===== config.mk =====
export PLATFORM = asap7
export DESIGN_NAME = angle_modulate_ms
export DESIGN_NICKNAME = d
export VERILOG_FILES = /design/src/rtl/angle_modulate_ms.sv
export SDC_FILE = /design/constraint.sdc
export NUM_CORES = 2
export LEC_CHECK = 0
export BUFFER_PORTS_ARGS = -buffer_cell BUFx2_ASAP7_75t_R
export CAP_MARGIN = 20
export CORE_ASPECT_RATIO = 1.25
export CORE_MARGIN = 3
export CORE_UTILIZATION = 45
export CORNER = WC
export CTS_BUF_LIST = BUFx8_ASAP7_75t_R BUFx16f_ASAP7_75t_R
export DETAILED_ROUTE_END_ITERATION = 8
export PLACE_DENSITY = 0.66
export SYNTH_ARGS = -nofsm -noshare
export SYNTH_HDL_FRONTEND = slang
export SYNTH_SLANG_ARGS = --single-unit
export TNS_END_PERCENT = 100

===== constraint.sdc =====
# times in ps, capacitances in fF
create_clock -name clk -period 1280 [get_ports clk]
set_input_delay 0 -clock clk [delete_from_list [all_inputs] [get_ports clk]]
set_output_delay 0 -clock clk [all_outputs]
set_load 1 [all_outputs]

===== src/rtl/angle_modulate_ms.sv =====
// angle_modulate_ms: multi-mode (FM / PM / CW) angle modulator.
// A strobed, sample-and-hold baseband stream is scaled by the deviation word.
// The result either steers the tuning word (FM) or is added straight to the
// phase (PM). The phase addresses a quarter-wave sine ROM, and the output is a
// signed carrier. The pipeline runs S0 hold, S1 product, S2 tuning word,
// S3 accumulator, S4 phase, S5 ROM and S6 sign, so a strobed sample reaches
// wave_out six enabled edges later.
//
// Interface handshake: in_valid is a one-way strobe with no ready. wave_in is
// captured into the hold register on every edge where in_valid is high,
// whether or not en is high. Between strobes the last captured sample is
// reused. cfg_load is a one-cycle pulse that copies every cfg_* input into the
// shadow configuration at that edge. The new values take effect on the
// following edge.
module angle_modulate_ms #(
  parameter int INPUT_WIDTH  = 12,
  parameter int PHASE_WIDTH  = 32,
  parameter int OUTPUT_WIDTH = 12,
  parameter int LUT_AW       = 8,
  parameter int PM_SHIFT     = 0
) (
  input  logic                               clk,
  input  logic                               RST,
  input  logic                               en,
  input  logic                               in_valid,
  input  logic [INPUT_WIDTH-1:0]             wave_in,
  input  logic                               cfg_load,
  input  logic [1:0]                         cfg_mode,
  input  logic [PHASE_WIDTH-1:0]             cfg_center,
  input  logic [PHASE_WIDTH-INPUT_WIDTH-1:0] cfg_dev,
  input  logic [PHASE_WIDTH-1:0]             cfg_phase_off,
  input  logic                               phase_clr,
  output logic [OUTPUT_WIDTH-1:0]            wave_out,
  output logic                               out_valid
);

  localparam int DEV_W     = PHASE_WIDTH - INPUT_WIDTH;
  localparam int MAG_W     = OUTPUT_WIDTH - 1;
  localparam int ROM_DEPTH = 1 << LUT_AW;
  localparam int AMP       = (1 << (OUTPUT_WIDTH - 1)) - 1;
  localparam int TOP_W     = LUT_AW + 2;
  localparam int TOP_SHIFT = PHASE_WIDTH - TOP_W;

  localparam logic [1:0] MODE_FM = 2'b00;
  localparam logic [1:0] MODE_PM = 2'b01;
  localparam logic [1:0] MODE_CW = 2'b10;

  // Quarter-wave sine magnitudes, entry k = round(AMP*sin(pi/2*k/ROM_DEPTH)).
  // The table never reaches pi/2, so every entry stays at or below AMP.
  function automatic logic [ROM_DEPTH*MAG_W-1:0] build_rom();
    logic [ROM_DEPTH*MAG_W-1:0] rom;
    real ang;
    int  val;
    rom = '0;
    for (int k = 0; k < ROM_DEPTH; k++) begin
      ang = 1.57079632679489661923 * $itor(k) / $itor(ROM_DEPTH);
      val = $rtoi($itor(AMP) * $sin(ang) + 0.5);
      rom[k*MAG_W +: MAG_W] = val[MAG_W-1:0];
    end
    return rom;
  endfunction

  localparam logic [ROM_DEPTH*MAG_W-1:0] ROM = build_rom();

  // Shadow configuration
  logic [1:0]             mode_r;
  logic [PHASE_WIDTH-1:0] center_r;
  logic [DEV_W-1:0]       dev_r;
  logic [PHASE_WIDTH-1:0] off_r;

  // Pipeline state
  logic [INPUT_WIDTH-1:0] hold;
  logic [PHASE_WIDTH-1:0] prod_r;
  logic [PHASE_WIDTH-1:0] pm_d1;
  logic [PHASE_WIDTH-1:0] pm_d2;
  logic [PHASE_WIDTH-1:0] fword_r;
  logic [PHASE_WIDTH-1:0] acc;
  logic [TOP_W-1:0]       ph_top_r;
  logic                   neg_r;
  logic [MAG_W-1:0]       mag_r;
  logic [2:0]             fill_cnt;

  // Combinational helpers
  logic                   is_fm;
  logic                   is_pm;
  logic [PHASE_WIDTH-1:0] hold_x;
  logic [PHASE_WIDTH-1:0] dev_x;
  logic [PHASE_WIDTH-1:0] prod_next;
  logic [PHASE_WIDTH-1:0] pm_term;
  logic [LUT_AW-1:0]      rom_idx;

  // Mode decode, the wrapped product, the PM phase term and the mirrored ROM index
  always_comb begin
    is_fm     = (mode_r == MODE_FM);
    is_pm     = (mode_r == MODE_PM);
    hold_x    = PHASE_WIDTH'($signed(hold));
    dev_x     = PHASE_WIDTH'(dev_r);
    prod_next = hold_x * dev_x;
    pm_term   = is_pm ? (pm_d2 << PM_SHIFT) : '0;
    rom_idx   = ph_top_r[LUT_AW-1:0] ^ {LUT_AW{ph_top_r[LUT_AW]}};
  end

  // Atomic capture of all configuration fields, independent of en
  always_ff @(posedge clk) begin
    if (RST) begin
      mode_r   <= MODE_CW;
      center_r <= '0;
      dev_r    <= '0;
      off_r    <= '0;
    end else if (cfg_load) begin
      mode_r   <= cfg_mode;
      center_r <= cfg_center;
      dev_r    <= cfg_dev;
      off_r    <= cfg_phase_off;
    end
  end

  // S0: sample-and-hold of the baseband input on each strobe
  always_ff @(posedge clk) begin
    if (RST) begin
      hold <= '0;
    end else if (in_valid) begin
      hold <= wave_in;
    end
  end

  // S1..S6: product, tuning word, accumulator, phase, ROM lookup and sign
  always_ff @(posedge clk) begin
    if (RST) begin
      prod_r   <= '0;
      pm_d1    <= '0;
      pm_d2    <= '0;
      fword_r  <= '0;
      acc      <= '0;
      ph_top_r <= '0;
      neg_r    <= 1'b0;
      mag_r    <= '0;
      wave_out <= '0;
    end else if (en) begin
      prod_r   <= prod_next;
      pm_d1    <= prod_r;
      pm_d2    <= pm_d1;
      fword_r  <= is_fm ? (center_r + prod_r) : center_r;
      acc      <= phase_clr ? '0 : (acc + fword_r);
      ph_top_r <= TOP_W'((acc + off_r + pm_term) >> TOP_SHIFT);
      neg_r    <= ph_top_r[LUT_AW+1];
      mag_r    <= ROM[rom_idx*MAG_W +: MAG_W];
      wave_out <= neg_r ? (~{1'b0, mag_r} + 1'b1) : {1'b0, mag_r};
    end
  end

  // Fill tracking: out_valid rises after six enabled cycles and then stays high
  always_ff @(posedge clk) begin
    if (RST) begin
      fill_cnt  <= '0;
      out_valid <= 1'b0;
    end else if (en && !out_valid) begin
      if (fill_cnt == 3'd5) begin
        out_valid <= 1'b1;
      end
      fill_cnt <= fill_cnt + 3'd1;
    end
  end

endmodule


==> results.py <==
metrics = {
    "timing": {
        "fmax_mhz": 787,
        "period_share": 0.993,
        "clock_skew_ps": 15.5,
        "rsz0062_at_grt": "yes",
        "slew_viol_final": 0,
        "period_needed_ps": 1271,
        "relSlewSlack": 0.224,
        "hold_viol": 0,
        "setup_violations": 0,
        "tightest_slew_ps": 248,
    },
    "setup_path": {
        "crit_chain": "BUFx3 -> NOR2x1 -> FAx1 -> XOR2x2 -> FAx1 -> INVx1 -> FAx1 -> INVx1 -> FAx1 -> BUFx3 -> MAJx2 -> OA21x2 -> OR5x1 -> AO21x1 -> AO22x1 -> AND4x2 -> AOI211x1 -> OA31x2 -> AO21x1 -> AND2x2 -> XNOR2x2 -> AO21x1 -> AND2x2",
        "critPathRequiredTime_ps": 1398,
        "end_kind": "flop",
        "critPathArrivalTime_ps": 1388,
        "cpMostUsedCell": "FAx1",
        "cp_max_fo": 5,
        "cp-start-kind": "flop",
        "max_stage_delay_ps": 129,
        "cp_slowest_cell": "FAx1",
        "worstSetupPathType": "reg -> reg",
    },
    "synthesis": {
        "yosysSeqAreaShare": 0.205,
        "syn_inst": 3616,
        "yosysWarnings": 1,
        "ys_seq_elements": 296,
        "syn_nets": 3930,
        "yosysUniqueCellTypes": 44,
        "synth.cell_area_um2": 421,
        "avgSynthCellArea_um2": 0.116,
        "async_reset_ff_frac": 0,
        "synthFlopType": "DFFHQNx1",
    },
    "clock_network": {
        "cts_made_buffers": 19,
        "cts_tree": "done",
        "cts.clk_slew.worst_paths_ps": 24,
        "clock_sinks": 296,
        "htree_num_levels": 1,
        "root_buffer": "BUFx8",
        "clockBufferDepth": 3,
        "insertion_delay_ps": 135,
    },
    "layout": {
        "regArea_um2": 86.4,
        "nets": 4182,
        "final_layout_size_suffix_gt1_frac": 0.455,
        "post-route-cell-area_um2": 459,
        "post-route-util": 0.498,
        "n_fill_cell": 4686,
        "antennaDiodeCount": 0,
        "area_growth_pct": 9.03,
        "multi_input_area_um2": 281,
    },
    "floorplan": {
        "row_count": 125,
        "die_w_um": 33.4,
        "pin_count": 117,
        "core_area_um2": 922,
        "initial_core_util": 0.457,
        "die_h_um": 40.2,
        "dieArea_mm2": 0.00134,
    },
    "drt": {
        "route.vias.total": 30230,
        "ant_nets": 0,
        "routed_via_density": 7.21,
        "drtIter0Drc": 773,
        "wirelength_um": 9030,
        "drt-pass1-iter-count": 5,
        "remaining_drc_errors": 0,
        "post_drt_wl_per_cell_um": 2.15,
    },
    "place": {
        "io_buffers": 116,
        "placed_area_um2": 414,
        "gp_congestion": 0.583,
        "dp_hpwl_um": 6540,
    },
    "grt": {
        "grt_pass1_wl_um": 14100,
        "grt-ovfl-total": 0,
        "grt_pass1_vias": 27489,
        "track_usage": 0.0787,
        "grt_max_degree": 138,
    },
    "min_path": {
        "holdCritPathClass": "in -> reg",
    },
    "status": {
        "status": "finished, final reports clean",
    },
    "pwr": {
        "p_per_area_mw_per_mm2": 1830,
        "peakVddDrop_mv": 0.988,
        "total_leakage_power_uw": 5.43,
    },
    "flow_run": {
        "maxCapViolCount": 0,
    },
}
-- final cells by class --
| type | count | share of cell area |
|---|---|---|
| sequential | 296 | 0.188 |
| clock inverter | 12 | 0.00394 |
| timing repair buffer | 702 | 0.119 |
| tap | 313 | 0.0199 |
| inverter | 443 | 0.0425 |
| clock buffer | 21 | 0.0134 |
| multi-input combinational | 2406 | 0.613 |
-- placed cells by master (no fill, tap or decap), types with 14 or more instances in the layout --
cell type,synthesis,routed
BUFx2,464,624
INVx1,443,440
NAND2x1,333,333
NOR2x1,302,292
DFFHQNx1,296,291
OA211x2,289,289
FAx1,210,210
AO21x1,177,177
XOR2x2,141,141
XNOR2x2,136,136
MAJx2,109,109
AND2x2,108,108
OA21x2,101,101
OR3x1,98,98
OR2x2,93,93
AND3x1,70,70
AOI21x1,40,40
OAI21x1,36,36
BUFx3,3,36
BUFx6f,2,31
OR4x1,26,26
AO32x1,20,20
AO221x1,19,19
BUFx16f,0,17
AO22x1,15,15
AOI211x1,14,14
-- critical path: cells and delay by family (launching register included) --
family / cells / cell delay [ps]
adder cells (fa/ha/maj): 5 / 398
buffers and inverters: 4 / 156
flip-flops: 1 / 112
AND/OR/NAND/NOR: 5 / 191
AO/OA/AOI/OAI: 7 / 270
XOR/XNOR: 2 / 125
-- layer usage --
layer / track usage / wire length [µm]
M2: 0.187 / 3530
M3: 0.163 / 4470
M5: 0.0107 / 153
M7: 0 / 0
M6: 0 / 0
M4: 0.0175 / 867
-- power breakdown --
| part | switching, µW | internal (µW) |
|---|---|---|
| registers | 25.3 | 239 |
| clock network | 83.5 | 84.5 |
| logic | 190 | 214 |
| total | 299 | 537 |
-- sequential cells by signal, indices dropped and copies added (netlist names), 20 cells and up --
signal    cells
fword_r      32
off_r        32
dev_r        20
prod_r       32
acc          32
pm_d2        32
center_r     32
pm_d1        32
-- path summary, 6_finish.rpt --
| kind | cells past startpoint | endpoint | from | slack, ps |
|---|---|---|---|---|
| setup / recovery | 23 | prod_r[30] | hold[0] | 9 |
| hold / removal | 5 | acc[29] | phase_clr | 7 |
| setup reg to reg | 23 | prod_r[30] | hold[0] | 9 |
| hold reg to reg | 1 | out_valid | out_valid | 89 |
-- synthesized netlist by cell type (5+ instances only) --
cell type,count,area (µm²)
BUFx2,464,33.8
INVx1,443,19.4
NAND2x1,333,29.1
NOR2x1,302,26.4
DFFHQNx1,296,86.3
OA211x2,289,33.7
FAx1,210,42.9
AO21x1,177,15.5
XOR2x2,141,22.6
XNOR2x2,136,21.8
MAJx2,109,14.3
AND2x2,108,9.45
OA21x2,101,10.3
OR3x1,98,8.57
OR2x2,93,8.14
AND3x1,70,6.12
AOI21x1,40,4.67
OAI21x1,36,4.20
OR4x1,26,2.65
AO32x1,20,2.33
AO221x1,19,2.77
AO22x1,15,1.97
AOI211x1,14,2.45
AND4x1,13,1.33
OA31x2,12,2.62
OA22x2,6,0.875
AND5x1,5,0.583
-- what timing repair did --
item	4_1_cts	5_1_grt
setup endpoints to repair	6	6
hold buffers	405	0
setup buffers	38	40
pin swaps	30	37
hold endpoints to repair	141	0
resized for setup	10	23
-- through the flow --
stage | TNS, ps | setup WS, ps | power [µW] | hold WS [ps] | instances
after global placement | -146 | -41.8 | 644 | 55.7 | 3677
after detailed placement | -137 | -34.9 | 645 | 55.8 | 3677
after global routing | -136 | -35.7 | 871 | 4.41 | 4193
final | 0 | 9.37 | 842 | 7.15 | 4193
after CTS | -1.33 | -1.33 | 835 | 1.00 | 4153
after floorplan | 0 | 1.46 | 617 | 38.6 | 3616
-- logic make-up (layout without fill, tap and decap cells) --
| group | after synthesis | after routing | share of synthesized area |
|---|---|---|---|
| xor+xnor | 279 | 279 | 0.106 |
| simple gates | 1060 | 1060 | 0.223 |
| compound gates | 748 | 748 | 0.201 |
| buf+inv | 914 | 1178 | 0.128 |
| fa+ha+maj | 319 | 319 | 0.136 |
| flops | 296 | 296 | 0.205 |
Power figures use the tool's default switching activity.
